==> config.mk <==
export PLATFORM = ihp-sg13g2
export DESIGN_NAME = instr_fetch
export DESIGN_NICKNAME = d
export VERILOG_FILES = /design/src/rtl/cpu_pkg.sv /design/src/rtl/instr_fifo.sv /design/src/rtl/instr_fetch.sv
export SDC_FILE = /design/constraint.sdc
export NUM_CORES = 1
export LEC_CHECK = 0
export ABC_AREA = 1
export BUFFER_PORTS_ARGS = -buffer_cell sg13g2_buf_4
export CAP_MARGIN = 20
export CORE_ASPECT_RATIO = 0.7
export CORE_MARGIN = 22
export CORE_UTILIZATION = 55
export DETAILED_ROUTE_END_ITERATION = 8
export GPL_TIMING_DRIVEN = 0
export PLACE_DENSITY_LB_ADDON = 0.1
export SYNTH_ARGS = -nofsm -noshare
export SYNTH_HDL_FRONTEND = slang
export SYNTH_SLANG_ARGS = --single-unit
==> constraint.sdc <==
create_clock -name clk -period 3.45 [get_ports clk]
set_clock_uncertainty 0.15 [all_clocks]
set_input_delay 0.69 -clock clk [delete_from_list [all_inputs] [get_ports clk]]
set_output_delay 0.69 -clock clk [all_outputs]
set_load 0.01 [all_outputs]
==> src/rtl/cpu_pkg.sv <==
// Shared CPU definitions: opcodes, instruction field positions,
// fetch FSM states and the fetch buffer entry layout.
package cpu_pkg;

    localparam logic [3:0] OP_RTYPE = 4'b0000;
    localparam logic [3:0] OP_ADDI  = 4'b0100;
    localparam logic [3:0] OP_LW    = 4'b1011;
    localparam logic [3:0] OP_SW    = 4'b1111;
    localparam logic [3:0] OP_BEQ   = 4'b1000;
    localparam logic [3:0] OP_J     = 4'b0010;

    localparam int OPC_HI  = 15;
    localparam int OPC_LO  = 12;
    localparam int RS_HI   = 11;
    localparam int RS_LO   = 9;
    localparam int RT_HI   = 8;
    localparam int RT_LO   = 6;
    localparam int RD_HI   = 5;
    localparam int RD_LO   = 3;
    localparam int FUNC_HI = 2;
    localparam int FUNC_LO = 0;
    localparam int JT_HI   = 7;
    localparam int JT_LO   = 0;

    typedef enum logic [1:0] {
        IDLE = 2'd0,
        REQ  = 2'd1,
        WAIT = 2'd2
    } fetch_state_t;

    typedef struct packed {
        logic [7:0]  pc;
        logic [15:0] instr;
    } fetch_entry_t;

    function automatic logic [7:0] pc_inc(input logic [7:0] pc);
        return pc + 8'd1;
    endfunction

endpackage

==> src/rtl/instr_fifo.sv <==
// Fetch buffer: DEPTH-entry FIFO of {pc, instr} with a one-cycle flush.
module instr_fifo
    import cpu_pkg::*;
#(
    parameter int DEPTH = 2,
    localparam int AW = $clog2(DEPTH),
    localparam int CW = AW + 1
) (
    input  logic          clk,
    input  logic          rst_n,
    input  logic          flush,
    input  logic          push,
    input  logic [7:0]    push_pc,
    input  logic [15:0]   push_instr,
    input  logic          pop,
    output logic [7:0]    head_pc,
    output logic [15:0]   head_instr,
    output logic [CW-1:0] count
);

    fetch_entry_t  mem [DEPTH];
    logic [AW-1:0] wptr;
    logic [AW-1:0] rptr;
    logic          do_push;
    logic          do_pop;

    assign do_pop  = pop && (count != '0);
    assign do_push = push && ((count != CW'(DEPTH)) || do_pop);

    always_ff @(posedge clk or negedge rst_n) begin
        if (!rst_n) begin
            wptr  <= '0;
            rptr  <= '0;
            count <= '0;
            for (int i = 0; i < DEPTH; i++) begin
                mem[i] <= '0;
            end
        end else if (flush) begin
            wptr  <= '0;
            rptr  <= '0;
            count <= '0;
        end else begin
            if (do_push) begin
                mem[wptr].pc    <= push_pc;
                mem[wptr].instr <= push_instr;
                wptr            <= wptr + 1'b1;
            end
            if (do_pop) begin
                rptr <= rptr + 1'b1;
            end
            count <= count + CW'(do_push) - CW'(do_pop);
        end
    end

    assign head_pc    = mem[rptr].pc;
    assign head_instr = mem[rptr].instr;

endmodule

==> src/rtl/instr_fetch.sv <==
// Instruction fetch unit: single-outstanding memory requester feeding
// a small instruction buffer, with redirect flush and stale-response drop.
module instr_fetch
    import cpu_pkg::*;
#(
    parameter logic [7:0] RESET_PC = 8'h00,
    parameter int         DEPTH    = 2,
    localparam int CW = $clog2(DEPTH) + 1
) (
    input  logic          clk,
    input  logic          rst_n,
    output logic          imem_req,
    output logic [7:0]    imem_addr,
    input  logic          imem_gnt,
    input  logic          imem_rvalid,
    input  logic [15:0]   imem_rdata,
    output logic          id_valid,
    input  logic          id_ready,
    output logic [15:0]   id_instr,
    output logic [7:0]    id_pc,
    output logic [3:0]    id_opcode,
    output logic [2:0]    id_func,
    input  logic          redirect,
    input  logic [7:0]    redirect_pc,
    output logic [CW-1:0] buf_count
);

    localparam int CW1 = CW + 1;

    fetch_state_t state;
    fetch_state_t state_n;
    logic [7:0]   pc;
    logic [7:0]   pc_n;
    logic [7:0]   gnt_pc;
    logic [7:0]   gnt_pc_n;
    logic         discard;
    logic         discard_n;
    logic         push;
    logic         pop;
    logic [CW1-1:0] count_after;
    logic         space_after;

    assign pop  = id_valid && id_ready && !redirect;
    assign push = (state == WAIT) && imem_rvalid
                  && !discard && !redirect;

    assign count_after = {1'b0, buf_count}
                         + CW1'(push) - CW1'(pop);
    assign space_after = count_after < CW1'(DEPTH);

    always_ff @(posedge clk or negedge rst_n) begin
        if (!rst_n) begin
            state    <= IDLE;
            pc       <= RESET_PC;
            gnt_pc   <= RESET_PC;
            discard  <= 1'b0;
            imem_req <= 1'b0;
        end else begin
            state    <= state_n;
            pc       <= pc_n;
            gnt_pc   <= gnt_pc_n;
            discard  <= discard_n;
            imem_req <= (state_n == REQ);
        end
    end

    always_comb begin
        state_n   = state;
        pc_n      = pc;
        gnt_pc_n  = gnt_pc;
        discard_n = discard;
        unique case (state)
            IDLE: begin
                if (buf_count < CW'(DEPTH)) begin
                    state_n = REQ;
                end
            end
            REQ: begin
                if (imem_gnt) begin
                    state_n  = WAIT;
                    gnt_pc_n = pc;
                    pc_n     = pc_inc(pc);
                end
            end
            WAIT: begin
                if (imem_rvalid) begin
                    discard_n = 1'b0;
                    state_n   = space_after ? REQ : IDLE;
                end
            end
            default: state_n = IDLE;
        endcase
        // A redirect wins over everything; a request already granted
        // still owes us a response, which must be thrown away.
        if (redirect) begin
            pc_n = redirect_pc;
            unique case (state)
                IDLE: state_n = REQ;
                REQ: begin
                    if (imem_gnt) begin
                        discard_n = 1'b1;
                    end
                end
                WAIT: begin
                    if (imem_rvalid) begin
                        discard_n = 1'b0;
                        state_n   = REQ;
                    end else begin
                        discard_n = 1'b1;
                    end
                end
                default: state_n = IDLE;
            endcase
        end
    end

    instr_fifo #(
        .DEPTH(DEPTH)
    ) u_fifo (
        .clk        (clk),
        .rst_n      (rst_n),
        .flush      (redirect),
        .push       (push),
        .push_pc    (gnt_pc),
        .push_instr (imem_rdata),
        .pop        (pop),
        .head_pc    (id_pc),
        .head_instr (id_instr),
        .count      (buf_count)
    );

    assign imem_addr = pc;
    assign id_valid  = (buf_count != '0);
    assign id_opcode = id_instr[OPC_HI:OPC_LO];
    assign id_func   = id_instr[FUNC_HI:FUNC_LO];

endmodule

==> metrics.txt, run 1 <==
port bufs=72; TNS Setup=0 ns; FF-to-FF setup slack=about 1.7 ns; Startpoint Class=register; total die area=about 23,000 µm²; CTS H-tree lvls=4; pin count of the biggest net entering global routing=17; share of cells above drive strength 1=0.3926; simple-gate share of the synthesized area=0.2776; CTS clk-pin slew, worst paths=around 0.03 ns; xor and xnor area share after synthesis=0.009045; CP endpoint=id_opcode[3]; Crit. End Element=output port; largest family of logic cells by synthesized area=simple AND/OR/NAND/NOR gates; GPL Wtd Cong=between 0.5 and 0.6; max-fanout violation count=1; maximum vdd drop=around 6100 µV; Synth-to-Final Area Change=25.75%; total power=roughly 2.7 mW; post-CTS sizing=0; area of the core=11,180 µm²; final worst slack=~1.0 ns; Setup Buffers After CTS=0; Worst Tran Pin Value=~0.30 ns; Leakage=256.7 nW; Hold Vio Cnt, Final=0; Mapped Cells=between 300 and 400; # rows=23; CP max FO=8; r2r startpoint=u_fifo.count[1]; final slew viol count=0; die height=around 130 µm; max_slew headroom=0.8788; type of the worst setup path=register to output port; Compound-Gate Fraction of Synth Area=0.04265; number of global-route vias before repair=between 2,000 and 3,000; first-pass GRT wire length=20,130 µm; Max Cap Violations=0; Total Nets Final=507; Tcrit/Tclk final=0.7080; top_reg_cell synth=dfrbpq_1; clk root buf=buf_4; DIE WIDTH=~170 µm; Remaining Overflow, GRT=0; routed length per placed instance=26.16 µm; CTS Buf Count=17; HPWL Detailed=9946 µm; Setup crit start=u_fifo.rptr; pre-CTS setup slack=~1.2 ns; CP max stage cell=buf_1; vias per inst=between 5 and 6; buffer levels on the longest clock path=2; TAP cells=0; critical path data arrival time=between 1.5 and 2 ns; router iterations before antenna repair=4; # diodes=0; Worst Path Required=~2.6 ns; Synthesis Warnings=1; total routed wirelength=12,660 µm; Syn Nets=393; Worst Hold Class=register to register; status=finished, violations left; reg2reg end=u_fifo.mem[22]; Via Count=2,694; Register-to-Register Path Depth=12; GRT Total Usage=0.07798; Clock Sinks=around 70; post-layout util=0.7218; drt initial violations=59; Seq/Total Area, Yosys=0.5419; min cycle time layout=~2.4 ns; FILL cells=520; ANT nets after route=0; # IOs=73; starting density of the core=0.5740; Mapped Avg Cell Area=roughly 18 µm²; initial antenna violation count=0; CTS tree=done; Skew-Pair Late Insertion Delay=about 0.33 ns; Seq cells post-synth=about 70; fmax=approximately 410 MHz; multiplexer share of the synthesized area=0.07632; violated checks=fanout limit; DRC=0; CP cell instances=buf_1 > buf_1 > buf_1 > mux2_1 > buf_1 > buf_4; PwrDens=about 330 nW/µm²; crit-path most repeated cell=buf_1; Final Setup Violations=0; synthesized cell area=6419 µm²; RSZ-0062 raised after global routing=false; Netlist cell types=25; Post-CTS Hold Buffers=0; Critical Path Max Stage Delay=approximately 0.28 ns
cells in the mapped netlist (2+ instances only):
master    count  area share
a21oi_1       9       0.013
a22oi_1       6       0.010
buf_1        13       0.015
buf_2         5      0.0071
buf_8         4       0.015
dfrbpq_1     71        0.54
inv_1        13       0.011
mux2_1       27       0.076
nand2_1      82       0.093
nand2_2      84        0.14
nand2b_1      2      0.0028
nand3_1      10       0.014
nand3b_1      2      0.0040
nor2_1        6      0.0068
nor2_2        3      0.0051
nor3_2        2      0.0051
o21ai_1      14       0.020
xnor2_1       3      0.0068
kinds of logic (layout without fill, tap and decap cells):
group	count (synthesis)	after routing
muxes	27	27
buffers and inverters	38	159
and+or+nand+nor	194	194
DFF	71	71
AOI/OAI and AO/OA	29	29
xor gates and xnor gates	4	4
worst max-delay path: cells and delay by family, from the launching register on:
family / cells / cell delay [ns]
buffers and inverters: 5 / 0.85
multiplexers: 1 / 0.23
flip-flops: 1 / 0.17
routing by layer:
| metal | routed length (µm) | share of wire | GRT usage | vias to the layer above |
|---|---|---|---|---|
| Metal1 | - | - | - | 1447 |
| Metal5 | 0 | 0 | 0 | - |
| Metal4 | 54 | 0.0043 | 0 | 0 |
| Metal3 | 5880 | 0.46 | 0.1308 | 13 |
| Metal2 | 6729 | 0.53 | 0.1888 | 1234 |
cell usage in the layout (no fill, tap or decap), types with 5 or more instances in the layout:
| cell type | count |
|---|---|
| a22oi_1 | 6 |
| o21ai_1 | 14 |
| a21oi_1 | 9 |
| mux2_1 | 27 |
| nand3_1 | 10 |
| inv_1 | 22 |
| buf_8 | 20 |
| nor2_1 | 6 |
| nand2_2 | 84 |
| nand2_1 | 82 |
| dfrbpq_1 | 71 |
| buf_4 | 74 |
| buf_1 | 36 |
| buf_2 | 5 |
worst min path at each step:
stage | from | endpoint | slack, ns | cells after the start
detailed placement | u_fifo.mem[3] | u_fifo.mem[3] | 0.14 | 2
finish | u_fifo.mem[43] | u_fifo.mem[43] | 0.15 | 2
CTS | u_fifo.mem[3] | u_fifo.mem[3] | 0.15 | 2
global placement | u_fifo.mem[41] | u_fifo.mem[41] | 0.13 | 2
floorplan | u_fifo.mem[40] | u_fifo.mem[40] | 0.12 | 2
global route | u_fifo.mem[7] | u_fifo.mem[7] | 0.16 | 2
power by group:
part / switching [mW] / internal (mW)
registers: 0.0957 / 1.39
clock network: 0.230 / 0.357
logic: 0.252 / 0.331
through the flow:
stage	hold WS [ns]	cell area (µm²)	std cells
3_5_place_dp	0.1374	7631	458
6_report	0.1470	8072	484
2_1_floorplan	0.1211	6419	363
5_1_grt	0.1605	8072	484
4_1_cts	0.1475	8072	484
3_3_place_gp	0.1325	7464	435
final cells by class:
type / instances / area (µm²) / area share
clock buffers: 17 / 391.9 / 0.04855
clock inverters: 9 / 48.99 / 0.006069
repair buffers: 95 / 1212 / 0.1501
flip-flops and latches: 71 / 3478 / 0.4309
inverters: 15 / 88.91 / 0.01101
plain buffers: 23 / 248.6 / 0.03079
multi-input cells: 254 / 2604 / 0.3225
state kept, by name (all words and copies together) (netlist names):
name,cells
u_fifo.mem,48
imem_req,1
imem_addr,8
state,1
gnt_pc,8
u_fifo.rptr,1
u_fifo.count,2
discard,1
u_fifo.wptr,1
No activity file was read; power rests on OpenSTA's default activity.
==> run 2, diff against run 1 <==
Settings changed: ABC_AREA 1 to 0, CORE_UTILIZATION 55 to 54.
Clock period 3.45 ns to 2.3 ns, I/O delays scaled along.
==> metrics.txt, run 2 <==
total die area=22,080 µm²; max FFs per register=48; Remaining Overflow, GRT=0; CTS tree=done; max-fanout violation count=1; crit-path most repeated cell=buf_1; violated checks=fanout limit; routed length per placed instance=29.33 µm; Syn Nets=279; status=finished, violations left; router iterations before antenna repair=4; min cycle time layout=approximately 2.1 ns; CP cell instances=buf_1 > buf_1 > buf_1 > mux2_1 > buf_1 > buf_4; final cell count without fillers=370; drt initial violations=87; area post-placement=just over 7000 µm²; Mapped Cells=about 250; fmax=472.5 MHz; simple-gate share of the synthesized area=0.06791; top_reg_cell synth=dfrbpq_1; Mapped Avg Cell Area=approximately 23 µm²; Via Count=~2,200; CP max stage cell=buf_1; critical path data arrival time=between 1.5 and 2 ns; GRT Total Usage=0.06984; Post-synth top cells=mux2_1, dfrbpq_1, buf_1, o21ai_1, nand2_1; CP max FO=8; WHS=between 0.1 and 0.15 ns; cell taking the most area after synthesis=dfrbpq_1; Synthesis Warnings=1; Metal3 Wirelength=5072 µm; TAP cells=0; Worst Tran Pin Value=approximately 0.32 ns; Compound-Gate Fraction of Synth Area=0.03628; first-pass GRT wire length=17,020 µm; CTS Buf Count=17; PwrDens=510.2 nW/µm²; Worst Hold Class=input pin to register; CTS H-tree lvls=4; initial antenna violation count=0; starting density of the core=0.5660; Netlist cell types=27; xor and xnor area share after synthesis=0.02233; area of the core=just over 10,000 µm²; placed cells=roughly 340; total power=3.829 mW; Final Setup Violations=0; post-layout util=0.7259; Leakage=~240 nW; share of cells above drive strength 1=0.2649; Hold Vio Cnt, Final=0; Tcrit/Tclk final=0.9202; top-count cell post-synth=mux2_1; Worst Path Required=between 1.5 and 2 ns; FILL cells=roughly 430; largest family of logic cells by synthesized area=multiplexers; Seq cells post-synth=a little over 70; maximum vdd drop=about 5200 µV; top-area cell type share of the netlist area=0.5944; TNS Setup=0 ns; # rows=22; Critical Path Max Stage Delay=between 0.2 and 0.3 ns; Clock Sinks=71; pin count of the biggest net entering global routing=17; die height=around 130 µm; clk root buf=buf_4; Top reg by flops=u_fifo.mem; Metal4 routed WL=~110 µm; Skew-Pair Late Insertion Delay=around 0.33 ns; Total Nets Final=around 390; top cells by area, synth=dfrbpq_1, mux2_1, o21ai_1; Max Cap Violations=0; Seq/Total Area, Yosys=0.5944; DIE WIDTH=168.4 µm; Setup Buffers After CTS=0; most frequent cells in the layout=mux2_1, buf_4, dfrbpq_1, buf_1, buf_8; routed length on Metal2=5668 µm; type of the worst setup path=register to output port; synthesized cell area=5851 µm²; total routed wirelength=10,850 µm; port bufs=72; Startpoint Class=register; # diodes=0; DRC=0; HPWL Detailed=roughly 8600 µm; buffer levels on the longest clock path=2; final slew viol count=0; pre-CTS setup slack=~0.22 ns; Post-CTS Hold Buffers=0; Crit. End Element=output port; # IOs=73; Design Area, Final=about 7500 µm²; final worst slack=0.1836 ns; Synth-to-Final Area Change=28.25%; GPL Wtd Cong=around 0.55; Crit path max-delay family=buffers and inverters; CTS clk-pin slew, worst paths=0.03 ns; commonest non-fill, non-tap cell in the layout=mux2_1; vias per inst=around 6; ANT nets after route=0; multiplexer share of the synthesized area=0.2388; RSZ-0062 raised after global routing=false; number of global-route vias before repair=2,475; post-CTS sizing=0; max_slew headroom=0.8713; Buf+Inv Stages, Crit Path=5
run 2: worst paths after layout:
path / from / end / slack [ns] / cells after the start
setup / recovery: u_fifo.rptr / id_opcode[2] / 0.18 / 6
hold / removal: imem_rvalid / state[1] / 0.14 / 2
setup reg to reg: imem_req / u_fifo.mem[23] / 0.50 / 6
hold reg to reg: gnt_pc[1] / gnt_pc[1] / 0.15 / 2
max in group asynchronous: rst_n / u_fifo.mem[32] / 1.09 / 5
min in group asynchronous: rst_n / state[1] / 0.46 / 3
run 2: report_power, final:
part	total, mW	internal [mW]	switching, mW
registers	2.16	2.05	0.113
logic	0.798	0.497	0.301
clock network	0.871	0.535	0.336
total	3.83	3.08	0.750
run 2: layer usage:
| layer | share of wire | GRT usage | up-vias |
|---|---|---|---|
| Metal1 | - | - | 1156 |
| Metal2 | 0.52 | 0.1645 | 989 |
| Metal3 | 0.47 | 0.1196 | 24 |
| Metal4 | 0.010 | 0 | 0 |
| Metal5 | 0 | 0 | - |
run 2: cell type report:
cell class | instances | area [µm²] | share of cell area
clock inverter | 9 | 48.99 | 0.006528
clock buffer | 17 | 391.9 | 0.05222
inverter | 8 | 43.55 | 0.005803
sequential | 71 | 3478 | 0.4635
multi-input combinational | 151 | 2137 | 0.2848
buffer | 19 | 192.3 | 0.02563
timing repair buffer | 95 | 1212 | 0.1615
run 2: kinds of logic (layout without fill, tap and decap cells):
family                    Yosys count  count (layout)
and+or+nand+nor                    43              43
DFF                                71              71
xor gates and xnor gates            9               9
buffers and inverters              27             148
muxes                              77              77
AOI/OAI and AO/OA                  22              22
